**src/rtl/isa_pkg.sv**
```systemverilog
// Instruction-set constants, field positions and issue FSM state type shared by
// the instruction-issue front end and its FIFO.
package isa_pkg;

    localparam int INSTR_W = 16;

    localparam logic [2:0] OP_ALU = 3'b101;
    localparam logic [2:0] OP_MOV = 3'b110;

    // ALU_op encodings under OP_ALU
    localparam logic [1:0] ALU_ADD = 2'b00;
    localparam logic [1:0] ALU_CMP = 2'b01;
    localparam logic [1:0] ALU_AND = 2'b10;
    localparam logic [1:0] ALU_MVN = 2'b11;

    // ALU_op encodings under OP_MOV
    localparam logic [1:0] MOV_REG = 2'b00;
    localparam logic [1:0] MOV_IMM = 2'b10;

    localparam logic [1:0] RS_RM   = 2'b00;
    localparam logic [1:0] RS_RD   = 2'b01;
    localparam logic [1:0] RS_RN   = 2'b10;
    localparam logic [1:0] RS_NONE = 2'b11;

    localparam int OPC_HI   = 15;
    localparam int OPC_LO   = 13;
    localparam int ALU_HI   = 12;
    localparam int ALU_LO   = 11;
    localparam int RN_HI    = 10;
    localparam int RN_LO    = 8;
    localparam int RD_HI    = 7;
    localparam int RD_LO    = 5;
    localparam int SH_HI    = 4;
    localparam int SH_LO    = 3;
    localparam int RM_HI    = 2;
    localparam int RM_LO    = 0;
    localparam int IMM8_MSB = 7;
    localparam int IMM5_MSB = 4;

    typedef enum logic [1:0] {
        IDLE  = 2'b00,
        ISSUE = 2'b01,
        RUN   = 2'b10
    } issue_state_t;

    function automatic logic is_legal(input logic [INSTR_W-1:0] instr);
        logic [2:0] opc;
        logic [1:0] aop;
        opc = instr[OPC_HI:OPC_LO];
        aop = instr[ALU_HI:ALU_LO];
        is_legal = (opc == OP_ALU) ||
                   ((opc == OP_MOV) && ((aop == MOV_REG) || (aop == MOV_IMM)));
    endfunction

endpackage

```
**src/rtl/instr_issue_fifo.sv**
```systemverilog
// Small power-of-two instruction queue; writes are dropped when full and pops
// are ignored when empty, so callers may drive push/pop unconditionally.
module instr_fifo #(
    parameter int DEPTH = 2,
    parameter int WIDTH = 16
) (
    input  logic                         clk,
    input  logic                         rst_n,
    input  logic                         push,
    input  logic [WIDTH-1:0]             wdata,
    input  logic                         pop,
    output logic [WIDTH-1:0]             rdata,
    output logic [$clog2(DEPTH+1)-1:0]   count,
    output logic                         full,
    output logic                         empty
);

    localparam int PW = (DEPTH > 1) ? $clog2(DEPTH) : 1;
    localparam int CW = $clog2(DEPTH + 1);

    logic [WIDTH-1:0] r_mem [DEPTH];
    logic [PW-1:0]    r_wr_ptr;
    logic [PW-1:0]    r_rd_ptr;
    logic [CW-1:0]    r_count;
    logic             w_push_ok;
    logic             w_pop_ok;

    assign full      = (r_count == CW'(DEPTH));
    assign empty     = (r_count == '0);
    assign count     = r_count;
    assign rdata     = r_mem[r_rd_ptr];
    assign w_push_ok = push && !full;
    assign w_pop_ok  = pop && !empty;

    // Pointers wrap naturally because DEPTH is a power of two.
    always_ff @(posedge clk) begin
        if (!rst_n) begin
            r_wr_ptr <= '0;
            r_rd_ptr <= '0;
            r_count  <= '0;
        end else begin
            if (w_push_ok) r_wr_ptr <= r_wr_ptr + PW'(1);
            if (w_pop_ok)  r_rd_ptr <= r_rd_ptr + PW'(1);
            case ({w_push_ok, w_pop_ok})
                2'b10:   r_count <= r_count + CW'(1);
                2'b01:   r_count <= r_count - CW'(1);
                default: r_count <= r_count;
            endcase
        end
    end

    always_ff @(posedge clk) begin
        if (w_push_ok) r_mem[r_wr_ptr] <= wdata;
    end

endmodule

```
**src/rtl/instr_issue.sv**
```systemverilog
// Instruction front end for the datapath controller: queues words, filters
// illegal encodings, latches the IR and handshakes start/waiting.
module instr_issue
    import isa_pkg::*;
#(
    parameter int DEPTH = 2
) (
    input  logic                clk,
    input  logic                rst_n,
    input  logic                in_valid,
    input  logic [INSTR_W-1:0]  in_instr,
    output logic                in_ready,
    input  logic                waiting,
    input  logic [1:0]          reg_sel,
    output logic                start,
    output logic [2:0]          opcode,
    output logic [1:0]          ALU_op,
    output logic [1:0]          shift_op,
    output logic [2:0]          r_addr,
    output logic [2:0]          w_addr,
    output logic [15:0]         sximm8,
    output logic [15:0]         sximm5,
    output logic                busy,
    output logic                illegal
);

    localparam int CNT_W = $clog2(DEPTH + 1);

    issue_state_t       r_state;
    issue_state_t       w_state_nxt;
    logic [INSTR_W-1:0] r_ir;
    logic               r_illegal;
    logic [INSTR_W-1:0] w_head;
    logic [CNT_W-1:0]   w_count;
    logic               w_full;
    logic               w_empty;
    logic               w_pop;
    logic               w_load_ir;
    logic               w_set_illegal;
    logic [2:0]         w_rn;
    logic [2:0]         w_rd;
    logic [2:0]         w_rm;

    instr_fifo #(
        .DEPTH (DEPTH),
        .WIDTH (INSTR_W)
    ) u_fifo (
        .clk   (clk),
        .rst_n (rst_n),
        .push  (in_valid),
        .wdata (in_instr),
        .pop   (w_pop),
        .rdata (w_head),
        .count (w_count),
        .full  (w_full),
        .empty (w_empty)
    );

    assign in_ready = !w_full;
    assign busy     = (r_state != IDLE) || !w_empty;
    assign illegal  = r_illegal;

    always_ff @(posedge clk) begin
        if (!rst_n) begin
            r_state   <= IDLE;
            r_ir      <= '0;
            r_illegal <= 1'b0;
        end else begin
            r_state <= w_state_nxt;
            if (w_load_ir)     r_ir      <= w_head;
            if (w_set_illegal) r_illegal <= 1'b1;
        end
    end

    // Illegal heads are consumed in IDLE without ever raising start.
    always_comb begin
        w_state_nxt   = r_state;
        w_pop         = 1'b0;
        w_load_ir     = 1'b0;
        w_set_illegal = 1'b0;
        start         = 1'b0;
        case (r_state)
            IDLE: begin
                if ((w_count != '0) && waiting) begin
                    w_pop = 1'b1;
                    if (is_legal(w_head)) begin
                        w_load_ir   = 1'b1;
                        w_state_nxt = ISSUE;
                    end else begin
                        w_set_illegal = 1'b1;
                    end
                end
            end
            ISSUE: begin
                start = waiting;
                if (!waiting) w_state_nxt = RUN;
            end
            RUN: begin
                if (waiting) w_state_nxt = IDLE;
            end
            default: w_state_nxt = IDLE;
        endcase
    end

    assign opcode   = r_ir[OPC_HI:OPC_LO];
    assign ALU_op   = r_ir[ALU_HI:ALU_LO];
    assign shift_op = r_ir[SH_HI:SH_LO];
    assign w_rn     = r_ir[RN_HI:RN_LO];
    assign w_rd     = r_ir[RD_HI:RD_LO];
    assign w_rm     = r_ir[RM_HI:RM_LO];
    assign sximm8   = {{8{r_ir[IMM8_MSB]}}, r_ir[IMM8_MSB:0]};
    assign sximm5   = {{11{r_ir[IMM5_MSB]}}, r_ir[IMM5_MSB:0]};

    // Only MOV immediate writes back to Rn; everything else targets Rd.
    assign w_addr = ((opcode == OP_MOV) && (ALU_op == MOV_IMM)) ? w_rn : w_rd;

    always_comb begin
        r_addr = 3'b000;
        case (reg_sel)
            RS_RN:   r_addr = w_rn;
            RS_RD:   r_addr = w_rd;
            RS_RM:   r_addr = w_rm;
            default: r_addr = 3'b000;
        endcase
    end

endmodule
```
**config.mk**
```make
export PLATFORM = asap7
export DESIGN_NAME = instr_issue
export DESIGN_NICKNAME = d
export VERILOG_FILES = /design/src/rtl/isa_pkg.sv /design/src/rtl/instr_issue_fifo.sv /design/src/rtl/instr_issue.sv
export SDC_FILE = /design/constraint.sdc
export NUM_CORES = 1
export LEC_CHECK = 0
export ABC_AREA = 1
export BUFFER_PORTS_ARGS = -buffer_cell BUFx4_ASAP7_75t_R
export CAP_MARGIN = 30
export CORE_MARGIN = 2
export CORE_UTILIZATION = 56
export CORNER = BC
export DETAILED_ROUTE_END_ITERATION = 10
export MAX_ROUTING_LAYER = M5
export PLACE_DENSITY = 0.82
export SYNTH_ARGS = -nofsm -noshare
export SYNTH_HDL_FRONTEND = slang
export SYNTH_HIERARCHICAL = 1
export SYNTH_MINIMUM_KEEP_SIZE = 0
export SYNTH_SLANG_ARGS = --single-unit
```
**constraint.sdc**
```tcl
# times in ps, capacitances in fF
create_clock -name clk -period 290 [get_ports clk]
set_input_delay 14.5 -clock clk [delete_from_list [all_inputs] [get_ports clk]]
set_output_delay 14.5 -clock clk [all_outputs]
set_load 1 [all_outputs]
```
### Word-level counts from Yosys, hierarchy flattened

Memory sizes are Yosys's and may differ from the RTL's. A register that Yosys moved wholly into a read port is not among the register bits.
Cells that the tools add are included.

* multiplexer cells: 21
* add/subtract/negate cells: 4
* eq/ne operators: 16
* reductions and logical operators: 18

Operators with widths (count)
* $mux W1: 13
* $eq A2 B2 Y1 const B: 6
* $eq A3 B3 Y1 const B: 3
* $pmux W3 S3: 1
* $logic_not A2 Y1: 4
* $mux W2: 4
* $ne A2 B2 Y1 const B: 4
* $eq A2 B1 Y1 const B: 3
* $pmux W2 S3: 1
* $reduce_bool A2 Y1: 3
* $logic_and A1 B1 Y1: 5
* $pmux W2 S2: 1
* $reduce_and A4 Y1: 1
* $logic_or A1 B1 Y1: 3
* $mux W3: 1
* $add A1 B1 Y1 const B: 2
* $add A2 B1 Y2 const B: 1
* $logic_not A1 Y1: 2
* $sub A2 B1 Y2 const B: 1

* memories kept: 1
* bits of input ports: 22
* register bits: 23
* bits in writable memories: 32

Memory list
* u_fifo.r_mem: depth 2, width 16, rd ports 1, clocked after Yosys merged registers in 1, write ports 1, RTL line instr_issue_fifo.sv:21 `logic [WIDTH-1:0] r_mem [DEPTH];`

### Logic depth before layout (Yosys ltp)

Gate-level depths: netlist (run 1).

* depth after elaboration: 7
* mapped depth: 10

### Cells and area by module

Netlist (run 1), hierarchy kept.

By module, submodules not included
* instr_fifo: cells an instance 186, area an instance 24.567 um^2, times used 1
* instr_issue: cells an instance 184, area an instance 20.835 um^2, times used 1

### Worst setup path after synthesis (run 1)

OpenSTA, ideal clock, no wires.

* path type: register to register
* from: register u_fifo.r_count[1], in the netlist u_fifo/count[1]
* to: register u_fifo.r_count[0], in the netlist u_fifo/count[0]
* data required time: 274.7 ps
* cell stages (with the launch flop): 10
* arrival: 203.9 ps
* period minus slack after synthesis: 219.2 ps
* setup time: 15.3 ps
* path slack: 70.8 ps
* cells stage by stage: DFFHQNx1 INVx1 OAI21x1 NOR2x2 BUFx4f BUFx2 OAI21x1 NAND2x1 AND2x2 NOR2x1

* word-level cells in the longest chain between the ends: 7
* elaborated cells between the ends (all ways): 14

Ends and longest elaborated chain
* from (decl): RTL line instr_issue_fifo.sv:24 `logic [CW-1:0] r_count;`
* from (signal assigned): RTL line instr_issue_fifo.sv:45 `2'b10: r_count <= r_count + CW'(1);`
* from (signal assigned): RTL line instr_issue_fifo.sv:46 `2'b01: r_count <= r_count - CW'(1);`
* from (signal assigned): RTL line instr_issue_fifo.sv:47 `default: r_count <= r_count;`
* $reduce_bool A2 Y1 *: RTL line instr_issue.sv:84 `if ((w_count != '0) && waiting) begin`
* $logic_and A1 B1 Y1 *: RTL line instr_issue.sv:84
* $mux W1 *: RTL line instr_issue.sv:84
* $mux W1 *: RTL line instr_issue.sv:82 `case (r_state)`
* net w_pop: RTL line instr_issue.sv:37 `logic w_pop;`
* $logic_and A1 B1 Y1 *: RTL line instr_issue_fifo.sv:33 `assign w_pop_ok = pop && !empty;`
* $eq A2 B1 Y1 / $eq A2 B2 Y1 (equally long branches): RTL line instr_issue_fifo.sv:44 `case ({w_push_ok, w_pop_ok})`
* $pmux W2 S2 / $reduce_bool A2 Y1 (equally long branches)

Mark *: on every way through the listed nets, which the timed path passes. The rest lies on a longest branch.
A chain may end at the register's enable or synchronous reset.

==> results of run 1 <==
registers in the layout, summed over array words and instances, names as in the netlist, named ones only:
register         flops
u_fifo/r_mem        32
r_ir                16
r_state              2
u_fifo/count         2
illegal              1
u_fifo/r_rd_ptr      1
u_fifo/r_wr_ptr      1
power breakdown:
group          internal, uW  total (uW)  switching (uW)
registers               365         404            39.6
logic                  86.7         214             127
clock network          42.3         134            91.2
cell families (layout without fill, tap and decap cells):
group           count (synthesis)  after routing  share of synthesized area
flops                          56             56                     0.3597
compound gates                101            101                     0.2473
buf+inv                       108            166                     0.1564
simple gates                  105            105                     0.2367
cell type report:
| class | instances | area (um^2) |
|---|---|---|
| clock buffer | 7 | 0.5978 |
| tap | 64 | 1.866 |
| timing repair buffer | 105 | 9.827 |
| clock inverter | 1 | 0.07290 |
| sequential | 56 | 16.33 |
| inverter | 53 | 2.420 |
| multi-input combinational | 206 | 21.97 |
| fill | 413 | 23.90 |
through the flow:
step	worst slack, ps	area [um^2]	utilization	hold WS [ps]
floorplan	70.78	45.40	-	13.25
global placement	77.27	50.23	0.6525	34.82
CTS	65.79	52.94	0.6877	0.1303
global route	58.22	53.09	0.6896	0.1599
detailed placement	74.33	50.23	0.6525	35.12
finish	67.78	53.09	0.6896	0.9039
placed cells by master (no fill, tap or decap):
cell type,instances
BUFx2,35
NOR2x1,22
BUFx6f,1
OA21x2,6
DFFHQNx1,56
INVx3,1
INVx1,50
AOI21x1,23
NAND3x1,15
AND3x1,16
BUFx3,4
INVx4,2
NAND2x2,4
BUFx4f,2
BUFx4,70
INVx2,1
AO21x1,16
AND2x2,3
NAND2x1,37
OAI21x1,56
NOR2x2,4
OR3x1,4
timing repair:
item	CTS	global route
setup buffers	0	0
hold endpoints to repair	39	3
hold buffers	28	2
routing by layer:
| metal | wire, um | vias to the layer above |
|---|---|---|
| M7 | 0 | - |
| M1 | - | 1251 |
| M4 | 75 | 23 |
| M5 | 27 | 0 |
| M6 | 0 | 0 |
| M2 | 331 | 1457 |
| M3 | 317 | 111 |
critical path: stages, from the launching register on:
cell and delay (ps):
DFFHQNx1 44, BUFx3 32, NOR2x1 15, AO21x1 25
INVx1 11, AOI21x1 10, NOR2x2 40, NAND2x1 19
AOI21x1 12
worst paths after layout:
check / from / to / slack [ps] / depth (start not counted)
setup / recovery: register / r_state[0] / 68 / 8
hold / removal: rst_n / r_state[1] / 0.9 / 3
setup reg to reg: register / r_state[0] / 68 / 8
hold reg to reg: u_fifo/r_mem[0][14] / u_fifo/r_mem[0][14] / 36 / 1
==> reports/metrics.cfg, run 1 <==
[global_routing]
grt.m2_usage = 0.1398
grt-ovfl-total = 0
grt_util_m4 = 0.01975
grt_max_degree = 25
m3_usage = 0.09729
grt_pass1_vias = 2744
grt_first_pass_wirelength_um = 1270
track_usage = 0.07254
grt.busiest_layer = M2

[timing]
setup_tns_ps = 0
hold_violations = 0
fin_crit_ps = 222.2
slew_viol_final = 0
finalCritPeriodShare = 0.7663
rsz0062_at_grt = no
fin_skew_ps = 4.775
worst_pin_slew_ps = 147.8
relSlewSlack = 0.5381
fmax_mhz = 4500
final-setup-viol-count = 0

[die]
start_util = 0.5898
io_pins = 71
dieArea_um2 = 169.1
core-area_um2 = 76.98
dieWidth_um = 13.00
num_rows = 32
die_h_um = 13.00

[placement]
io_buffers = 70
place_congestion = 0.5851
post-dp-hpwl_um = 626.1
dp.cells = 454

[worst_setup_path]
start_kind = register
crit_type = reg -> reg
crit_path_end_kind = register
crit_arrival_ps = 254
crit_required_ps = 321
cp_max_fo = 24

[logic_synthesis]
synthArstFlopShare = 0
postSynthCellCount = 370
synth-warning-count = 33
synth_top_cells_by_area = DFFHQNx1 (36%), OAI21x1 (14%), BUFx2 (7.2%)
ys_top_cells_by_count = DFFHQNx1 (56), OAI21x1 (56), INVx1 (50)
yosysSeqAreaShare = 0.3597
synth.distinct_cells = 21
yosysTopAreaCellShare = 0.3597
yosysTopAreaCell = DFFHQNx1
synth_seq_cells = 56
avgSynthCellArea_um2 = 0.1227
syn_area_um2 = 45.40
syn-num-nets = 392
yosys_most_used_dff = DFFHQNx1

[cells_and_area]
area_growth_pct = 16.92
num-nets-final = 449
drive_gt1_frac = 0.3107
antenna_cells = 0
final_cells = 492

[clock_network]
cts_tree = done
ctsRootBufferMaster = BUFx2
htreeDepth = 2
ctsResizeCount = 0
clkSinkCount = 56
numCtsBuffers = 5
clock_latency_ps = 44
cts.clk_slew.worst_paths_ps = 37
clockBufferDepth = 2

[drt]
vias = 2842
detail-route-antenna-nets = 0
firstDrtPassIters = 3
post_drt_wl_per_cell_um = 1.526
drc = 0
drt-initial-drc-count = 51
finalWirelength_um = 751
viasPerCell = 5.776

[power_and_ir_drop]
worst_ir_drop_vdd_v = 0.003995
cellPowerDensity_mw_per_mm2 = 14170
p_leak_uw = 0.03288
finalPower_uw = 752.0

[flow_run]
drv_cap = 0

[status]
outcome = complete, no violations

[hold_path]
hold_class = in -> reg

(Power assumes the default switching activity.)
==> run 2, diff against run 1 <==
clock period = 230 ps   (was 290 ps; I/O delays follow)
==> reports/metrics.cfg, run 2 (synthesis results as in run 1) <==
[status]
outcome = complete, no violations

[timing]
fin_skew_ps = 4.737
hold_violations = 0
relSlewSlack = 0.5381
setup_tns_ps = 0
fin_crit_ps = 214.6
worst_pin_slew_ps = 147.8
fmax_mhz = 4660
holdWs_ps = 7.374
final-setup-viol-count = 0
finalCritPeriodShare = 0.9330
slew_viol_final = 0
rsz0062_at_grt = no

[flow_run]
drv_cap = 0

[die]
start_util = 0.5898
dieWidth_um = 13.00
num_rows = 32
core-area_um2 = 76.98
dieArea_um2 = 169.1
io_pins = 71
die_h_um = 13.00

[worst_setup_path]
cpPeakStageDelay_ps = 63
r2r_cells = 7
crit_buf_inv = 1
crit_path_cell_trace = NOR2x1, AO21x1, INVx4, OAI21x1, NOR2x2, NAND2x1, AOI21x1
slowest_stage = DFFHQNx2
path_delay_family = simple AND/OR/NAND/NOR gates
crit_type = reg -> reg
r2r_slack_ps = 15
cp_max_fo = 17
crit_required_ps = 261
crit_end = r_state[0]
crit_cells = 7
crit_path_end_kind = register
rr_endpoint = r_state[0]
crit_arrival_ps = 245
start_kind = register

[clock_network]
postCtsSetupBuffers = 0
ctsRootBufferMaster = BUFx2
cts.clk_slew.worst_paths_ps = 35
htreeDepth = 2
numCtsBuffers = 5
clkSinkCount = 56
clock_latency_ps = 43
cts_tree = done
clockBufferDepth = 2

[drt]
detail-route-antenna-nets = 0
wl_m3_um = 327
drt-initial-drc-count = 90
firstDrtPassIters = 2
wl_m4_um = 76
drc = 0
m2_length_um = 345
post_drt_wl_per_cell_um = 1.537
finalWirelength_um = 773
viasPerCell = 5.757
vias = 2896

[placement]
place_congestion = 0.5732
post-dp-hpwl_um = 641.4
io_buffers = 70

[power_and_ir_drop]
cellPowerDensity_mw_per_mm2 = 17900
worst_ir_drop_vdd_v = 0.004938
p_leak_uw = 0.03391

[cells_and_area]
layout_common_cells = BUFx4 (70), OAI21x1 (56), DFFHQNx1 (55)
top_register = u_fifo/r_mem
fillers = 400
largest_reg_flops = 32
drive_gt1_frac = 0.3303
top_regs = u_fifo/r_mem x32, r_ir x16
antenna_cells = 0
mostFrequentLayoutCell = BUFx4
area_growth_pct = 19.40
num-nets-final = 460

[global_routing]
grt-ovfl-total = 0
grt_first_pass_wirelength_um = 1307
grt_pass1_vias = 2914
grt_max_degree = 25
track_usage = 0.07458

[hold_path]
holdCritStartpoint = in_valid
hold_class = in -> reg

## run 2: changes by cell type in the layout (fill, tap and decap cells not counted), sizes merged
| cell | change |
|---|---|
| BUF | +11 |
## run 2: what timing repair did
| item | CTS | global route |
|---|---|---|
| setup endpoints to repair | 0 | 2 |
| hold buffers | 37 | 0 |
| gates resized for setup | 0 | 1 |
| endpoints found under the hold margin | 40 | 0 |
## run 2: power breakdown
| part | leakage [uW] | switching [uW] | total [uW] | internal [uW] |
|---|---|---|---|---|
| Combinational | 0.0244 | 161 | 277 | 116 |
| Clock | 0.000538 | 114 | 182 | 67.8 |
| Sequential | 0.00896 | 51.9 | 512 | 460 |
| Total | 0.0339 | 327 | 971 | 644 |
## run 2: worst min-delay path by stage
stage	end	slack, ps	cells after the start
final	u_fifo/count[1]	7	5
after global routing	u_fifo/count[1]	6	5
after CTS	u_fifo/count[1]	7	5
after detailed placement	u_fifo/r_mem[0][4]	34	3
after global placement	u_fifo/r_mem[1][6]	34	3
after floorplan	u_fifo/count[1]	10	2
## run 2: layout make-up
class,instances,area [um^2],area share
multi-input cells,206,21.97,0.4053
flip-flops and latches,56,16.34,0.3015
repair buffers,116,10.86,0.2004
inverters,53,2.420,0.04465
well taps,64,1.866,0.03443
clock buffers,7,0.6707,0.01237
clock inverters,1,0.07290,0.001345
## run 2: tightest hold or removal path, stage by stage
cell     delay (ps)
BUFx2            10
BUFx4            18
NAND2x1           9
OAI21x1          10
AOI21x1           7
## run 2: metrics by stage
step | utilization | total power [uW] | instance area (um^2) | instances | setup slack (ps)
2_1_floorplan | - | 752.8 | 45.40 | 370 | 10.78
3_3_place_gp | 0.6593 | 786.9 | 50.75 | 458 | 16.69
3_5_place_dp | 0.6593 | 792.3 | 50.75 | 458 | 11.65
4_1_cts | 0.7040 | 976.0 | 54.19 | 503 | 5.457
5_1_grt | 0.7042 | 1001 | 54.21 | 503 | 6.351
6_report | 0.7042 | 970.6 | 54.21 | 503 | 15.41
## run 2: layer usage
layer,global-route usage,share of wire,vias up
M7,-,0,-
M6,-,0,0
M5,0.01511,0.031,0
M4,0.02023,0.098,27
M3,0.1065,0.42,118
M2,0.1372,0.45,1478
M1,-,-,1273
==> run 3, diff against run 2 <==
ABC_AREA = 0   (was 1)
CORE_UTILIZATION = 55   (was 56)
==> reports/metrics.cfg, run 3 <==
[power_and_ir_drop]
switching_power_uw = 272.3
swShare = 0.2885
combPwrFrac = 0.301
p_leak_uw = 0.03221
cellPowerDensity_mw_per_mm2 = 19570
pwr-share-seq = 0.541
power_frac_clock = 0.158
worst_ir_drop_vdd_v = 0.004507
p_int_uw = 671.3

[drt]
drt-initial-drc-count = 66
detail-route-antenna-nets = 0
drc = 0
wl_m4_um = 68
wl_m3_um = 314
post_drt_wl_per_cell_um = 1.548
firstDrtPassIters = 3
viasPerCell = 5.971
m2_length_um = 283
vias = 2723
finalWirelength_um = 706

[timing]
fin_skew_ps = 5.290
fmax_mhz = 4519
slew_viol_final = 0
setup_tns_ps = 0
hold_violations = 0
relSlewSlack = 0.6362
fin_crit_ps = 221.3
final-setup-viol-count = 0
worst_pin_slew_ps = 116.4
finalCritPeriodShare = 0.9622
worst_slack_ps = 8.693
rsz0062_at_grt = no

[die]
die_h_um = 12.55
io_pins = 71
start_util = 0.5665
core-area_um2 = 70.96
dieArea_um2 = 157.5
num_rows = 31
dieWidth_um = 12.55

[clock_network]
clockBufferDepth = 2
ctsRootBufferMaster = BUFx2
cts.clk_slew.worst_paths_ps = 35
numCtsBuffers = 5
cts_tree = done
htreeDepth = 2
postCtsSetupBuffers = 0
clkSinkCount = 56
clock_latency_ps = 44

[placement]
io_buffers = 70
place_congestion = 0.5787
post-dp-hpwl_um = 551.6
place_ws_ps = 5.834
place_area_um2 = 45.07

[worst_setup_path]
cp_max_fo = 15
r2r_slack_ps = 9
crit_arrival_ps = 255
start_kind = register
rr_endpoint = r_ir[2]
crit_required_ps = 264
crit_type = reg -> reg
crit_path_end_kind = register
r2r_cells = 7

[logic_synthesis]
yosysSeqAreaShare = 0.4062
ys_top_cells_by_count = DFFHQNx1 (56), BUFx2 (46), INVx1 (42)
synth_top_cells_by_area = DFFHQNx1 (41%), BUFx2 (8.3%), OA21x2 (7.4%)
syn_area_um2 = 40.20
synth_seq_cells = 56
yosysTopAreaCell = DFFHQNx1
yosys_most_used_dff = DFFHQNx1
postSynthCellCount = 331
synth.distinct_cells = 27
synth-warning-count = 33
yosys.cell_count.top_type = DFFHQNx1
yosysTopAreaCellShare = 0.4062
syn-num-nets = 353
avgSynthCellArea_um2 = 0.1214
synthArstFlopShare = 0

[global_routing]
grt_pass1_vias = 2557
track_usage = 0.07105
grt_max_degree = 32
grt_first_pass_wirelength_um = 1166
grt-ovfl-total = 0

[hold_path]
holdPathEnd = u_fifo/r_wr_ptr
hold_class = in -> reg
min_path_cells = 3
holdCritStartpoint = rst_n

[status]
outcome = complete, no violations

[cells_and_area]
mostFrequentLayoutCell = BUFx4
top_register = u_fifo/r_mem
post-route-cell-area_um2 = 48.22
drive_gt1_frac = 0.5127
antenna_cells = 0
num-nets-final = 416
layout_common_cells = BUFx4 (70), DFFHQNx1 (55), INVx1 (42)
largest_reg_flops = 32
top_regs = u_fifo/r_mem x32, r_ir x16
area_growth_pct = 19.95

[flow_run]
drv_cap = 0

==> run 3: power by group through the flow <==
stage	registers [uW]	logic [uW]	clock network, uW
floorplan	520	233	0
global placement	524	269	0
detailed placement	525	271	0
CTS	511	285	150
global route	515	299	159
finish	511	284	149
==> run 3: through the flow <==
step           power [uW]  utilization  hold slack, ps  instances
6_report            943.6       0.6795           6.640        456
5_1_grt             972.8       0.6795           5.050        456
4_1_cts             946.4       0.6793           6.373        456
3_5_place_dp        796.2       0.6351           32.73        413
3_3_place_gp        792.7       0.6351           32.45        413
2_1_floorplan       752.7            -           11.73        331
==> run 3: cell families after synthesis <==
logic type | synth area share
AOI/OAI and AO/OA | 0.2256
xor gates and xnor gates | 0.007980
buffers and inverters | 0.1596
and+or+nand+nor | 0.2006
DFF | 0.4062
==> run 3: worst max path at each step <==
stage                     to  slack (ps)  cells past startpoint
global route         r_ir[0]           3                      7
detailed placement   r_ir[5]           6                      7
floorplan           r_ir[11]           6                     10
finish               r_ir[2]           9                      7
CTS                  r_ir[2]           4                      7
global placement     r_ir[4]           8                      7
==> run 3: per-layer routing <==
metal	GRT usage	part of all wire
M5	0.02274	0.057
M4	0.02169	0.096
M2	0.1198	0.40
M7	-	0
M6	-	0
M3	0.1025	0.44
==> run 3: critical path, stage by stage (launching register included) <==
cell and delay, ps:
DFFHQNx2 63, NAND2x1 13, OA21x2 20, NOR2x1 8, AND3x1 18, OAI21x1 38, OR2x4 32, OA211x2 19
==> run 3: repair_timing <==
item	4_1_cts	5_1_grt
endpoints found under the setup margin	0	8
endpoints found under the hold margin	40	0
gates resized for setup	0	1
hold buffers	36	0
==> run 3: final cells by class <==
class                   count  area [um^2]
inverters                  43        1.925
flip-flops and latches     56        16.34
well taps                  62        1.808
repair buffers            110        10.18
multi-input cells         178        17.45
clock buffers               5       0.3645
clock inverters             2       0.1458
fillers                   372        22.74
